<file path="config.mk">
export PLATFORM = asap7
export DESIGN_NAME = stego_embed_ctrl_flat
export DESIGN_NICKNAME = d
export VERILOG_FILES = /design/src/rtl/stego_embed_ctrl_pkg.sv /design/src/rtl/stego_embed_ctrl_if.sv /design/src/rtl/stego_embed_ctrl_lsb_insert.sv /design/src/rtl/stego_embed_ctrl.sv /design/src/flat_wrapper.sv
export SDC_FILE = /design/constraint.sdc
export NUM_CORES = 1
export LEC_CHECK = 0
export ABC_AREA = 1
export BUFFER_PORTS_ARGS = -buffer_cell BUFx2_ASAP7_75t_R
export CAP_MARGIN = 15
export CELL_PAD_IN_SITES_DETAIL_PLACEMENT = 1
export CELL_PAD_IN_SITES_GLOBAL_PLACEMENT = 1
export CORE_MARGIN = 2.5
export CORE_UTILIZATION = 50
export CORNER = BC
export DETAILED_ROUTE_END_ITERATION = 10
export PLACE_DENSITY_LB_ADDON = 0.05
export SLEW_MARGIN = 10
export SYNTH_ARGS = -nofsm -noshare
export SYNTH_HDL_FRONTEND = slang
export SYNTH_SLANG_ARGS = --single-unit
</file>
<file path="constraint.sdc">
# times in ps, capacitances in fF
create_clock -name in_clk -period 1040 [get_ports in_clk]
set_clock_uncertainty 15 [all_clocks]
set_input_delay 208 -clock in_clk [delete_from_list [all_inputs] [get_ports in_clk]]
set_output_delay 208 -clock in_clk [all_outputs]
set_load 5 [all_outputs]
</file>
<file path="src/rtl/stego_embed_ctrl_pkg.sv">
// ============================================================================
// Module  : stego_pkg
// Brief   : Shared state encoding, defaults and sizing helper for the
//           LSB audio embedding controller.
// Revision: 1.0 - initial release
// ============================================================================
`default_nettype none

package stego_pkg;

    typedef enum logic [1:0] {
        ST_IDLE    = 2'b00,
        ST_SYNC    = 2'b01,
        ST_PAYLOAD = 2'b10,
        ST_GAP     = 2'b11
    } state_t;

    localparam int          DEF_BPS       = 24;
    localparam logic [7:0]  DEF_SYNC_WORD = 8'hA5;

    // One counter serves all three phases, so it must hold the largest count.
    function automatic int cnt_width(input int a, input int b, input int c);
        int m;
        m = a;
        if (b > m) m = b;
        if (c > m) m = c;
        return $clog2(m + 1);
    endfunction

endpackage

`default_nettype wire

</file>
<file path="src/rtl/stego_embed_ctrl_if.sv">
// ============================================================================
// Module  : stego_embed_ctrl_if
// Brief   : Message and sample stream bundle between source, embedder, sink.
// Revision: 1.0 - initial release
// ============================================================================
`default_nettype none

interface stego_embed_ctrl_if
    import stego_pkg::*;
#(
    parameter int BPS     = DEF_BPS,
    parameter int MSG_LEN = 88
);
    logic               in_msg_load;
    logic [MSG_LEN-1:0] in_msg;
    logic               in_sample_valid;
    logic [BPS-1:0]     in_sample;
    logic [BPS-1:0]     out_sample;
    logic               out_sample_valid;
    logic               out_busy;
    logic               out_msg_done;
    logic               out_pending;

    modport master (
        output in_msg_load, in_msg, in_sample_valid, in_sample,
        input  out_sample, out_sample_valid, out_busy, out_msg_done, out_pending
    );

    modport slave (
        input  in_msg_load, in_msg, in_sample_valid, in_sample,
        output out_sample, out_sample_valid, out_busy, out_msg_done, out_pending
    );

endinterface

`default_nettype wire

</file>
<file path="src/rtl/stego_embed_ctrl_lsb_insert.sv">
// ============================================================================
// Module  : lsb_insert
// Brief   : Registered single-sample LSB replacement with valid pass-along.
// Revision: 1.0 - initial release
// ============================================================================
`default_nettype none

module lsb_insert
    import stego_pkg::*;
#(
    parameter int BPS = DEF_BPS
) (
    input  wire logic           in_clk,
    input  wire logic           in_rst,
    input  wire logic [BPS-1:0] in_sample,
    input  wire logic           in_bit,
    input  wire logic           in_embed_en,
    input  wire logic           in_valid,
    output logic      [BPS-1:0] out_sample,
    output logic                out_valid
);

    logic [BPS-1:0] r_sample;
    logic           r_valid;

    always_ff @(posedge in_clk or posedge in_rst) begin
        if (in_rst) begin
            r_sample <= '0;
            r_valid  <= 1'b0;
        end else begin
            r_valid  <= in_valid;
            r_sample <= in_embed_en ? {in_sample[BPS-1:1], in_bit} : in_sample;
        end
    end

    assign out_sample = r_sample;
    assign out_valid  = r_valid;

endmodule

`default_nettype wire

</file>
<file path="src/rtl/stego_embed_ctrl.sv">
// ============================================================================
// Module  : stego_embed_ctrl
// Brief   : Frames a message as sync word + payload and embeds one bit per
//           valid audio sample LSB, with gap, repeat and one-deep queueing.
// Revision: 1.0 - initial release
// ============================================================================
`default_nettype none

module stego_embed_ctrl
    import stego_pkg::*;
#(
    parameter int                  BPS         = DEF_BPS,
    parameter int                  MSG_LEN     = 88,
    parameter int                  SYNC_LEN    = 8,
    parameter logic [SYNC_LEN-1:0] SYNC_WORD   = SYNC_LEN'(DEF_SYNC_WORD),
    parameter int                  GAP_SAMPLES = 16,
    parameter int                  REPEAT      = 1
) (
    input  wire logic         in_clk,
    input  wire logic         in_rst,
    stego_embed_ctrl_if.slave bus
);

    localparam int            CW          = cnt_width(SYNC_LEN, MSG_LEN, GAP_SAMPLES);
    localparam logic [CW-1:0] c_SYNC_LAST = CW'(SYNC_LEN - 1);
    localparam logic [CW-1:0] c_MSG_LAST  = CW'(MSG_LEN - 1);
    localparam logic [CW-1:0] c_GAP_LAST  = CW'((GAP_SAMPLES > 0) ? GAP_SAMPLES - 1 : 0);

    state_t              r_state, w_state_nxt;
    logic [CW-1:0]       r_cnt, w_cnt_nxt;
    logic [MSG_LEN-1:0]  r_active, r_pend_msg, r_pay_sr;
    logic [SYNC_LEN-1:0] r_sync_sr;
    logic                r_pending, r_msg_done;

    logic w_embed, w_bit, w_resolve, w_done;
    logic w_idle_load, w_take_pend, w_start_sync, w_start_pay;

    always_ff @(posedge in_clk or posedge in_rst) begin
        if (in_rst) begin
            r_state <= ST_IDLE;
            r_cnt   <= '0;
        end else begin
            r_state <= w_state_nxt;
            r_cnt   <= w_cnt_nxt;
        end
    end

    always_comb begin
        w_state_nxt  = r_state;
        w_cnt_nxt    = r_cnt;
        w_embed      = 1'b0;
        w_bit        = 1'b0;
        w_resolve    = 1'b0;
        w_done       = 1'b0;
        w_idle_load  = 1'b0;
        w_take_pend  = 1'b0;
        w_start_sync = 1'b0;
        w_start_pay  = 1'b0;
        case (r_state)
            ST_IDLE: begin
                if (bus.in_msg_load) begin
                    w_state_nxt  = ST_SYNC;
                    w_cnt_nxt    = '0;
                    w_idle_load  = 1'b1;
                    w_start_sync = 1'b1;
                end
            end
            ST_SYNC: begin
                w_bit = r_sync_sr[SYNC_LEN-1];
                if (bus.in_sample_valid) begin
                    w_embed = 1'b1;
                    if (r_cnt == c_SYNC_LAST) begin
                        w_state_nxt = ST_PAYLOAD;
                        w_cnt_nxt   = '0;
                        w_start_pay = 1'b1;
                    end else begin
                        w_cnt_nxt = r_cnt + 1'b1;
                    end
                end
            end
            ST_PAYLOAD: begin
                w_bit = r_pay_sr[MSG_LEN-1];
                if (bus.in_sample_valid) begin
                    w_embed = 1'b1;
                    if (r_cnt == c_MSG_LAST) begin
                        w_done = 1'b1;
                        if (GAP_SAMPLES > 0) begin
                            w_state_nxt = ST_GAP;
                            w_cnt_nxt   = '0;
                        end else begin
                            w_resolve = 1'b1;
                        end
                    end else begin
                        w_cnt_nxt = r_cnt + 1'b1;
                    end
                end
            end
            ST_GAP: begin
                if (bus.in_sample_valid) begin
                    if (r_cnt == c_GAP_LAST) w_resolve = 1'b1;
                    else                     w_cnt_nxt = r_cnt + 1'b1;
                end
            end
            default: w_state_nxt = ST_IDLE;
        endcase

        // A queued message outranks repeating the current one.
        if (w_resolve) begin
            w_cnt_nxt = '0;
            if (r_pending) begin
                w_state_nxt  = ST_SYNC;
                w_take_pend  = 1'b1;
                w_start_sync = 1'b1;
            end else if (REPEAT != 0) begin
                w_state_nxt  = ST_SYNC;
                w_start_sync = 1'b1;
            end else begin
                w_state_nxt = ST_IDLE;
            end
        end
    end

    // Shift copies keep the active message untouched while bits stream out.
    always_ff @(posedge in_clk or posedge in_rst) begin
        if (in_rst) begin
            r_active   <= '0;
            r_pend_msg <= '0;
            r_pending  <= 1'b0;
            r_sync_sr  <= '0;
            r_pay_sr   <= '0;
            r_msg_done <= 1'b0;
        end else begin
            r_msg_done <= w_done;
            if (w_idle_load)      r_active <= bus.in_msg;
            else if (w_take_pend) r_active <= r_pend_msg;

            if (bus.in_msg_load && (r_state != ST_IDLE)) begin
                r_pending  <= 1'b1;
                r_pend_msg <= bus.in_msg;
            end else if (w_take_pend) begin
                r_pending <= 1'b0;
            end

            if (w_start_sync)                           r_sync_sr <= SYNC_WORD;
            else if (w_embed && (r_state == ST_SYNC))   r_sync_sr <= r_sync_sr << 1;

            if (w_start_pay)                            r_pay_sr <= r_active;
            else if (w_embed && (r_state == ST_PAYLOAD)) r_pay_sr <= r_pay_sr << 1;
        end
    end

    lsb_insert #(
        .BPS(BPS)
    ) u_lsb_insert (
        .in_clk      (in_clk),
        .in_rst      (in_rst),
        .in_sample   (bus.in_sample),
        .in_bit      (w_bit),
        .in_embed_en (w_embed),
        .in_valid    (bus.in_sample_valid),
        .out_sample  (bus.out_sample),
        .out_valid   (bus.out_sample_valid)
    );

    assign bus.out_busy     = (r_state != ST_IDLE);
    assign bus.out_msg_done = r_msg_done;
    assign bus.out_pending  = r_pending;

endmodule

`default_nettype wire

</file>
<file path="src/flat_wrapper.sv">
// flat-port wrapper written by rule: the top's interface ports become plain ports
module stego_embed_ctrl_flat import stego_pkg::*;
#(
    parameter int                  BPS         = DEF_BPS,
    parameter int                  MSG_LEN     = 88,
    parameter int                  SYNC_LEN    = 8,
    parameter logic [SYNC_LEN-1:0] SYNC_WORD   = SYNC_LEN'(DEF_SYNC_WORD),
    parameter int                  GAP_SAMPLES = 16,
    parameter int                  REPEAT      = 1
)
  (in_clk, in_rst, bus_in_msg_load, bus_in_msg, bus_in_sample_valid, bus_in_sample, bus_out_sample, bus_out_sample_valid, bus_out_busy, bus_out_msg_done, bus_out_pending);
  stego_embed_ctrl_if #(.BPS(BPS), .MSG_LEN(MSG_LEN)) bus_i ();
  input  wire logic in_clk;
  input  wire logic in_rst;
  input wire logic [$bits(bus_i.in_msg_load)-1:0] bus_in_msg_load;
  input wire logic [$bits(bus_i.in_msg)-1:0] bus_in_msg;
  input wire logic [$bits(bus_i.in_sample_valid)-1:0] bus_in_sample_valid;
  input wire logic [$bits(bus_i.in_sample)-1:0] bus_in_sample;
  output wire logic [$bits(bus_i.out_sample)-1:0] bus_out_sample;
  output wire logic [$bits(bus_i.out_sample_valid)-1:0] bus_out_sample_valid;
  output wire logic [$bits(bus_i.out_busy)-1:0] bus_out_busy;
  output wire logic [$bits(bus_i.out_msg_done)-1:0] bus_out_msg_done;
  output wire logic [$bits(bus_i.out_pending)-1:0] bus_out_pending;
  assign bus_i.in_msg_load = bus_in_msg_load;
  assign bus_i.in_msg = bus_in_msg;
  assign bus_i.in_sample_valid = bus_in_sample_valid;
  assign bus_i.in_sample = bus_in_sample;
  assign bus_out_sample = bus_i.out_sample;
  assign bus_out_sample_valid = bus_i.out_sample_valid;
  assign bus_out_busy = bus_i.out_busy;
  assign bus_out_msg_done = bus_i.out_msg_done;
  assign bus_out_pending = bus_i.out_pending;
  stego_embed_ctrl #(.BPS(BPS), .MSG_LEN(MSG_LEN), .SYNC_LEN(SYNC_LEN), .SYNC_WORD(SYNC_WORD), .GAP_SAMPLES(GAP_SAMPLES), .REPEAT(REPEAT)) u_core (.in_clk(in_clk), .in_rst(in_rst), .bus(bus_i));
endmodule
</file>
==> results.yml, run 1 <==
worst_setup_path:
  critical_path.startpoint: "bus_in_sample_valid"
  timing.rr.end: "u_core.r_pay_sr[61]"
  cp.required_ps: 1080
  start_kind: "primary input"
  reg2reg_from: "u_core.r_state[0]"
  r2r_slack_ps: 542
  cp.arrival_ps: 578
  criticalPathCategory: "in2reg"
  r2r_cells: 8
  end_kind: "flop"
  worst-path-max-fanout: 59
power_and_ir_drop:
  seqPwrFrac_pct: 41.9
  power_density_nw_per_um2: 7810
  p_switching_mw: 0.705
  p_leak_nw: 109
  clkPwrFrac_pct: 21.6
  ir_worst_vdd_mv: 3.54
  combPwrFrac_pct: 36.6
  p_sw_share_pct: 36.4
  p_int_mw: 1.23
clocking:
  cts-resized-gates: 0
  cts.sinks: 308
  postCtsHoldBufs: 0
  cts_root_buffer: "BUFx4"
  postCtsSetupBuffers: 0
  cts_tree: "built"
  clk_latency_ps: 74
  cts-htree-levels: 2
  cts_buffer_depth: 3
  numCtsBuffers: 38
  cts.reportedPaths.clkPinSlew_ps: 13
layout:
  fillers: 2912
  final_cell_area_sq_um: 247
  antenna_cells: 0
  nets: 1855
  syn2layout_area_growth_pct: 15.0
  drive_above_1_share_pct: 19.5
yosys:
  synth_area_per_cell_sq_um: 0.161
  netlist_area_sq_um: 215
  ys_seq_area_share_pct: 54.3
  async_reset_ff_share_pct: 100
  ys_top_cells_by_area: "DFFASRHQNx1, NOR2x1, AO21x1"
  yosysTopAreaCell: "DFFASRHQNx1"
  synth_top_area_share_pct: 54.3
  ys_ff_latch: 308
  ys_types: 31
  synth_warnings: 1
  syn-instance-count: 1336
  synth-main-ff-cell: "DFFASRHQNx1"
timing:
  hold_viol_final: 0
  slew_violations: 0
  fin_setup_tns_ps: 0
  rsz0062_at_grt: "no"
  whs_ps: 20.0
  tightestPinTransition_ps: 220
  fin_crit_ps: 538
  setup_viol: 0
  relSlewSlack_pct: 31.4
  min_period_over_period_pct: 51.7
  fmax_mhz: 1860
floorplan:
  io_pins: 144
  dieHeight_um: 25.7
  core-area_sq_um: 424
  start_util_pct: 50.7
  chipWidth_um: 25.7
  rows: 76
  dieArea_sq_um: 663
flow_run:
  max_cap_viol_count: 0
global_routing:
  overflow: 0
  grt-busiest-layer: "M2"
  grtUsagem2_pct: 17.1
  grt_use_m4_pct: 2.41
  grt_pass1_vias: 13000
  grt_pass1_wl_um: 6780
  track_usage_pct: 7.51
  grt_max_degree: 118
  m3_usage_pct: 14.4
worst_hold_path:
  min_to: "u_core.r_pay_sr[16]"
  hp-class: "reg2reg"
  min_from: "u_core.r_active[16]"
  min_path_cells: 1
drt:
  wirelength_um: 4190
  vias: 13400
  dr.first_iter.drc_count: 311
  drc_errors: 0
  drt-wirelength-per-cell_um: 2.19
  drtAntennaViolNets: 0
  dr.pass1.iters: 4
  viasPerCell: 7.01
status:
  status: "completed"
placement:
  dpl_cell_area_sq_um: 236
  dpl.hpwl_um: 2770
  gp_congestion: 0.540
  port_buffers: 143
critical path, stage by stage:
cell,delay (ps)
BUFx2,18
AND3x1,17
BUFx3,33
NAND2x2,84
NAND2x2,93
BUFx3,67
OAI22x1,26
sequential cells by signal, indices dropped and copies added, names as in the netlist:
name	cells
u_core.bus.out_pending	1
u_core.r_active	88
u_core.r_pend_msg	88
u_core.bus.out_msg_done	1
u_core.u_lsb_insert.out_sample	24
u_core.r_cnt	7
u_core.r_sync_sr	8
u_core.u_lsb_insert.out_valid	1
u_core.r_state	2
u_core.r_pay_sr	88
placed cells by master, fill, tap and decap left out, drive strengths merged:
cell type  Yosys  final
DFFASRHQN    308    308
TIEHI          1    308
BUF          106    226
NOR2         194    194
AO21         190    190
OAI21        140    140
NAND2        108    108
OA21          85     85
INV           47     49
OAI22         47     47
AND3          45     45
OR4           42     42
AND2           5      5
NAND3          4      4
AOI21          3      3
XOR2           3      3
AND4           2      2
OA22           2      2
NOR3           1      1
XNOR2          1      1
OR2            1      1
AO22           1      1
metal layers:
layer	part of all wire, %	wire [um]
M2	39	1650
M7	0	0
M5	5.7	237
M4	7.7	321
M3	47	1980
M6	0	0
cell type report:
class                      instances  area (sq um)  area share, %
timing repair buffer             162          12.9           5.22
multi-input combinational        874          87.1           35.2
sequential                       308           117           47.2
clock buffer                      64          10.4           4.20
tap                              152          4.43           1.79
inverter                          47          2.16          0.872
tie                              308          13.5           5.44
clock inverter                     2         0.175         0.0707
power by group through the flow:
stage	Sequential, mW	Combinational (mW)	Clock (mW)
final	0.809	0.707	0.417
after global routing	0.821	0.742	0.439
after CTS	0.811	0.702	0.422
after detailed placement	0.818	0.700	0
after global placement	0.814	0.689	0
after floorplan	0.807	0.657	0
metrics by stage:
stage | total power, mW | util (%) | std cells | setup WS, ps
6_report | 1.93 | 58.3 | 1917 | 502
5_1_grt | 2.00 | 58.3 | 1917 | 488
4_1_cts | 1.94 | 58.1 | 1914 | 503
3_5_place_dp | 1.52 | 55.6 | 1848 | 427
3_3_place_gp | 1.50 | 55.6 | 1848 | 428
2_1_floorplan | 1.46 | - | 1643 | 228
worst max-delay path by stage:
stage | to | slack, ps | depth (start not counted)
6_report | u_core.r_pay_sr[61] | 502 | 7
5_1_grt | u_core.r_pay_sr[61] | 488 | 7
4_1_cts | u_core.r_pay_sr[52] | 503 | 7
3_5_place_dp | u_core.r_pay_sr[45] | 427 | 7
3_3_place_gp | u_core.r_pay_sr[56] | 428 | 7
2_1_floorplan | u_core.bus.out_msg_done | 228 | 1
cell families (layout without fill, tap and decap cells):
group / Yosys count / in the layout / synth area share, %
compound gates: 468 / 468 / 22.9
simple gates: 402 / 402 / 17.3
flops: 308 / 308 / 54.3
buf+inv: 153 / 275 / 5.23
xor+xnor: 4 / 4 / 0.298
other cells: 1 / 308 / 0.0203
Yosys cell counts, drive strengths merged (5+ instances only):
library cell	number
DFFASRHQN	308
NOR2	194
AO21	190
OAI21	140
NAND2	108
BUF	106
OA21	85
INV	47
OAI22	47
AND3	45
OR4	42
AND2	5
No activity file was read; power rests on OpenSTA's default activity.
==> run 2, diff against run 1 <==
- ABC_AREA: 1 -> 0
- CORE_UTILIZATION: 50 -> 44
- clock period: 1040 -> 465 ps (I/O delays scaled with it)
==> run 2 against run 1 <==
Effect of this change:
- final cell count grew 7.7%
- utilization shrank 6.9 points
- non-clock buffer count grew 11
- power grew 130%
- worst hold slack lost 11 ps
- count of clock-buffer cells in the layout shrank 35
==> results.yml, run 2 <==
status:
  status: "completed"
yosys:
  ys_top_cells_by_area: "DFFASRHQNx1, OA21x2, NAND2x1"
  ys_ff_latch: 308
  async_reset_ff_share_pct: 100
  synth_most_common_cell: "DFFASRHQNx1"
  syn-instance-count: 1509
  synth_warnings: 1
  synth_area_per_cell_sq_um: 0.145
  netlist_area_sq_um: 218
  ys_seq_area_share_pct: 53.4
  synth-main-ff-cell: "DFFASRHQNx1"
  ys_types: 33
  synthTopCellsByCount: "DFFASRHQNx1, INVx1, NAND2x1, OA21x2, AO21x1"
  yosysTopAreaCell: "DFFASRHQNx1"
  synth_top_area_share_pct: 53.4
power_and_ir_drop:
  power_mw: 4.37
  p_sw_share_pct: 31.7
  ir_worst_vdd_mv: 4.87
  seqPwrFrac_pct: 40.7
  combPwrFrac_pct: 41.2
  p_leak_nw: 116
  power_density_nw_per_um2: 17500
  p_switching_mw: 1.39
  p_int_mw: 2.98
  clkPwrFrac_pct: 18.1
global_routing:
  grt_pass1_wl_um: 7270
  track_usage_pct: 7.29
  grt_pass1_vias: 13700
  grt_max_degree: 123
  overflow: 0
layout:
  syn2layout_area_growth_pct: 14.1
  final_cell_area_sq_um: 249
  final_core_util_pct: 51.4
  top_regs: "u_core.r_active (88), u_core.r_pay_sr (88), u_core.r_pend_msg (88)"
  finalNonFillerCells: 2064
  layout_common_cells: "DFFASRHQNx1, TIEHIx1, INVx1, NAND2x1, OA21x2"
  nets: 2007
  drive_above_1_share_pct: 27.7
  antenna_cells: 0
drt:
  dr.pass1.iters: 4
  drt-wirelength-per-cell_um: 2.21
  drc_errors: 0
  dr.first_iter.drc_count: 422
  drtAntennaViolNets: 0
  wirelength_um: 4570
  vias: 14500
  viasPerCell: 7.01
placement:
  place_ws_ps: 105
  dpl.hpwl_um: 2920
  dpl_cell_area_sq_um: 242
  gp_congestion: 0.548
  port_buffers: 143
  dp.cells: 2032
worst_hold_path:
  min_path_cells: 1
  hp-class: "in2reg"
clocking:
  cts-htree-levels: 1
  cts_buffer_depth: 3
  clk_latency_ps: 68
  cts.sinks: 308
  cts_root_buffer: "BUFx8"
  postCtsSetupBuffers: 0
  postCtsHoldBufs: 0
  numCtsBuffers: 18
  cts_tree: "built"
  cts-resized-gates: 0
  cts.reportedPaths.clkPinSlew_ps: 15
timing:
  rsz0062_at_grt: "no"
  min_period_over_period_pct: 72.6
  fin_setup_tns_ps: 0
  hold_viol_final: 0
  tightestPinTransition_ps: 236
  relSlewSlack_pct: 26.1
  fmax_mhz: 2960
  fin_crit_ps: 338
  whs_ps: 8.49
  slew_violations: 0
  setup_viol: 0
  fin_ws_ps: 127
worst_setup_path:
  criticalPathCategory: "reg2out"
  r2r_cells: 5
  cp.arrival_ps: 230
  start_kind: "flop"
  end_kind: "output pin"
  worst-path-max-fanout: 95
  cp.required_ps: 357
floorplan:
  start_util_pct: 45.0
  rows: 81
  dieArea_sq_um: 744
  io_pins: 144
  chipWidth_um: 27.3
  dieHeight_um: 27.3
  core-area_sq_um: 485
flow_run:
  max_cap_viol_count: 0
-- run 2: cell count changes in the layout (fill, tap and decap cells not counted), moves of 29 or more --
cell,change
INVx1,+165
OAI22x1,-42
BUFx8,-34
AND3x1,+47
NAND2x1,+95
OA21x2,+91
OAI21x1,-134
NOR2x1,-187
OR4x1,-40
OA211x2,+90
AO21x1,-34
OR3x1,+88
AO21x2,+29
-- run 2: path summary, 6_finish.rpt --
path	start	slack, ps	endpoint
max in group asynchronous	in_rst	248	u_core.r_pay_sr[34]
hold / removal	bus_in_sample[5]	8	u_core.u_lsb_insert.out_sample[5]
min in group asynchronous	in_rst	20	u_core.u_lsb_insert.out_sample[3]
hold reg to reg	u_core.r_sync_sr[0]	25	u_core.r_sync_sr[0]
setup / recovery	u_core.r_state[1]	127	bus_out_busy
setup reg to reg	u_core.r_state[0]	127	u_core.r_pay_sr[34]
-- run 2: power groups by stage --
stage | Combinational [mW] | Clock [mW] | Sequential (mW)
2_1_floorplan | 1.64 | 0 | 1.79
4_1_cts | 1.80 | 0.806 | 1.78
5_1_grt | 1.89 | 0.832 | 1.80
6_report | 1.80 | 0.791 | 1.78
3_3_place_gp | 1.77 | 0 | 1.80
3_5_place_dp | 1.79 | 0 | 1.80
-- run 2: layout make-up --
class                      instances  area, sq um
clock buffer                      29         7.38
clock inverter                     2        0.146
fill                            3297          236
inverter                         211         9.32
multi-input combinational        871         83.4
sequential                       308          117
tap                              162         4.72
tie                              308         13.5
timing repair buffer             173         14.2
-- run 2: critical path: stages (launching register included) --
cell	delay [ps]
DFFASRHQNx1	46
BUFx6f	26
NAND2x1	48
BUFx2	29
-- run 2: per-layer routing --
| layer | global-route usage (%) | wire, um | vias to the layer above | share of wire [%] |
|---|---|---|---|---|
| M4 | 1.98 | 328 | 89 | 7.2 |
| M5 | 1.68 | 160 | 0 | 3.5 |
| M6 | 0 | 0 | 0 | 0 |
| M3 | 13.8 | 2120 | 539 | 46 |
| M7 | 0 | 0 | - | 0 |
| M1 | - | - | 5428 | - |
| M2 | 18.4 | 1960 | 8415 | 43 |
-- run 2: kinds of logic (layout without fill, tap and decap cells) --
family	Yosys count	in the layout	synth area share [%]
xor gates and xnor gates	2	2	0.147
DFF	308	308	53.4
other	1	308	0.0200
buffers and inverters	329	415	8.54
and+or+nand+nor	401	401	16.2
AOI/OAI and AO/OA	468	468	21.6
==> run 3, diff against run 2 <==
- CORE_UTILIZATION: 44 -> 49
- clock period: 465 -> 330 ps (I/O delays scaled with it)
==> run 3 against run 2 <==
Effect of this change:
- utilization up 9.9 points
- power is 44% higher
- via count up 10%
- register-to-register slack worse by 99 ps
- global-route usage up 1.3 points
- clock power grew 47%
- routed wire length up 12%
- largest power group unchanged
==> results.yml, run 3 (same netlist as run 2, synthesis figures left out) <==
layout:
  finalNonFillerCells: 2330
  top_regs: "u_core.r_active (88), u_core.r_pay_sr (88), u_core.r_pend_msg (88)"
  final_common_cell: "BUFx2"
  layout_common_cells: "BUFx2, DFFASRHQNx1, TIEHIx1, INVx1, NAND2x1"
  fillers: 3292
  multi_input_area_sq_um: 83.4
  drive_above_1_share_pct: 36.8
  nets: 2271
  register_area_sq_um: 117
  syn2layout_area_growth_pct: 22.8
  antenna_cells: 0
clocking:
  cts-resized-gates: 0
  numCtsBuffers: 37
  clk_latency_ps: 74
  postCtsSetupBuffers: 0
  cts.sinks: 308
  cts-htree-levels: 2
  cts_buffer_depth: 3
  cts_root_buffer: "BUFx4"
  cts_tree: "built"
  postCtsHoldBufs: 184
  cts.reportedPaths.clkPinSlew_ps: 11
floorplan:
  chipWidth_um: 26.1
  rows: 77
  io_pins: 144
  dieHeight_um: 26.1
  start_util_pct: 49.9
  core-area_sq_um: 438
  dieArea_sq_um: 682
drt:
  drtAntennaViolNets: 0
  vias: 16000
  wirelength_um: 5110
  viasPerCell: 6.85
  dr.pass1.iters: 4
  drt-wirelength-per-cell_um: 2.19
  drc_errors: 0
  dr.first_iter.drc_count: 344
status:
  status: "completed"
placement:
  place_ws_ps: 40.6
  dp.cells: 2036
  port_buffers: 143
  gp_congestion: 0.541
  dpl.hpwl_um: 3070
timing:
  setup_viol: 0
  fin_ws_ps: 28.5
  relSlewSlack_pct: 0.677
  fin_crit_ps: 301
  rsz0062_at_grt: "no"
  fin_setup_tns_ps: 0
  slew_violations: 0
  tightestPinTransition_ps: 318
  fmax_mhz: 3320
  hold_viol_final: 0
  min_period_over_period_pct: 91.4
worst_hold_path:
  min_from: "bus_in_msg[1]"
  hp-class: "in2reg"
global_routing:
  grt_pass1_vias: 15000
  track_usage_pct: 8.63
  grt_pass1_wl_um: 7870
  overflow: 0
  grt_max_degree: 117
power_and_ir_drop:
  power_mw: 6.29
  p_leak_nw: 127
  power_density_nw_per_um2: 23400
  ir_worst_vdd_mv: 8.12
worst_setup_path:
  cp.arrival_ps: 353
  worst_path_dominant_cell_family: "flip-flops"
  start_kind: "flop"
  critical_path.startpoint: "u_core.r_state[1]"
  slowest_delay_ps: 74
  reg2reg_from: "u_core.r_state[1]"
  crit_buf_inv: 2
  criticalPathCategory: "reg2reg"
  end_kind: "flop"
  cp_cell_sequence: "INVx1 > OR3x2 > OR4x2 > BUFx6f > OA211x2 > AO21x1"
  critPathSlowestCell: "DFFASRHQNx1"
  cp.required_ps: 381
  worst-path-max-fanout: 89
flow_run:
  max_cap_viol_count: 0
==> run 3: power breakdown <==
part           leakage (nW)  internal (mW)  switching, mW
Sequential             36.8           2.22          0.303
Clock                  7.42          0.661          0.494
Combinational          83.0           1.41           1.20
Total                   127           4.29           2.00
==> run 3: path summary, 6_finish.rpt <==
kind	end	slack (ps)	cells after the start
hold / removal	u_core.r_pend_msg[1]	6	3
setup reg to reg	u_core.r_pay_sr[32]	29	6
hold reg to reg	u_core.r_pay_sr[0]	25	1
min in group asynchronous	u_core.r_sync_sr[1]	11	4
setup / recovery	u_core.r_pay_sr[32]	29	6
max in group asynchronous	u_core.r_pend_msg[38]	146	5
==> run 3: worst register-to-register path: stages (launching register included) <==
cell and delay, ps:
DFFASRHQNx1 74, INVx1 18, OR3x2 34, OR4x2 34
BUFx6f 23, OA211x2 81, AO21x1 17
==> run 3: cell type report <==
type	instances	area share (%)
inverter	211	3.47
clock inverter	1	0.0272
clock buffer	59	3.28
tie	308	5.02
multi-input combinational	871	31.1
timing repair buffer	418	12.0
tap	154	1.67
sequential	308	43.5
==> run 3: through the flow <==
stage | hold slack, ps | instance area [sq um] | util [%]
floorplan | 23.4 | 232 | -
global placement | 24.7 | 242 | 55.4
detailed placement | 24.9 | 242 | 55.4
CTS | 0.0226 | 265 | 60.5
global route | -1.12 | 268 | 61.3
finish | 5.80 | 268 | 61.3
==> run 3: per-layer routing <==
| metal | track usage (%) | wire length [um] | vias up |
|---|---|---|---|
| M1 | - | - | 5966 |
| M2 | 20.6 | 1980 | 9089 |
| M3 | 17.2 | 2530 | 790 |
| M4 | 2.53 | 453 | 126 |
| M5 | 1.84 | 151 | 0 |
| M6 | 0 | 0 | 0 |
| M7 | 0 | 0 | - |
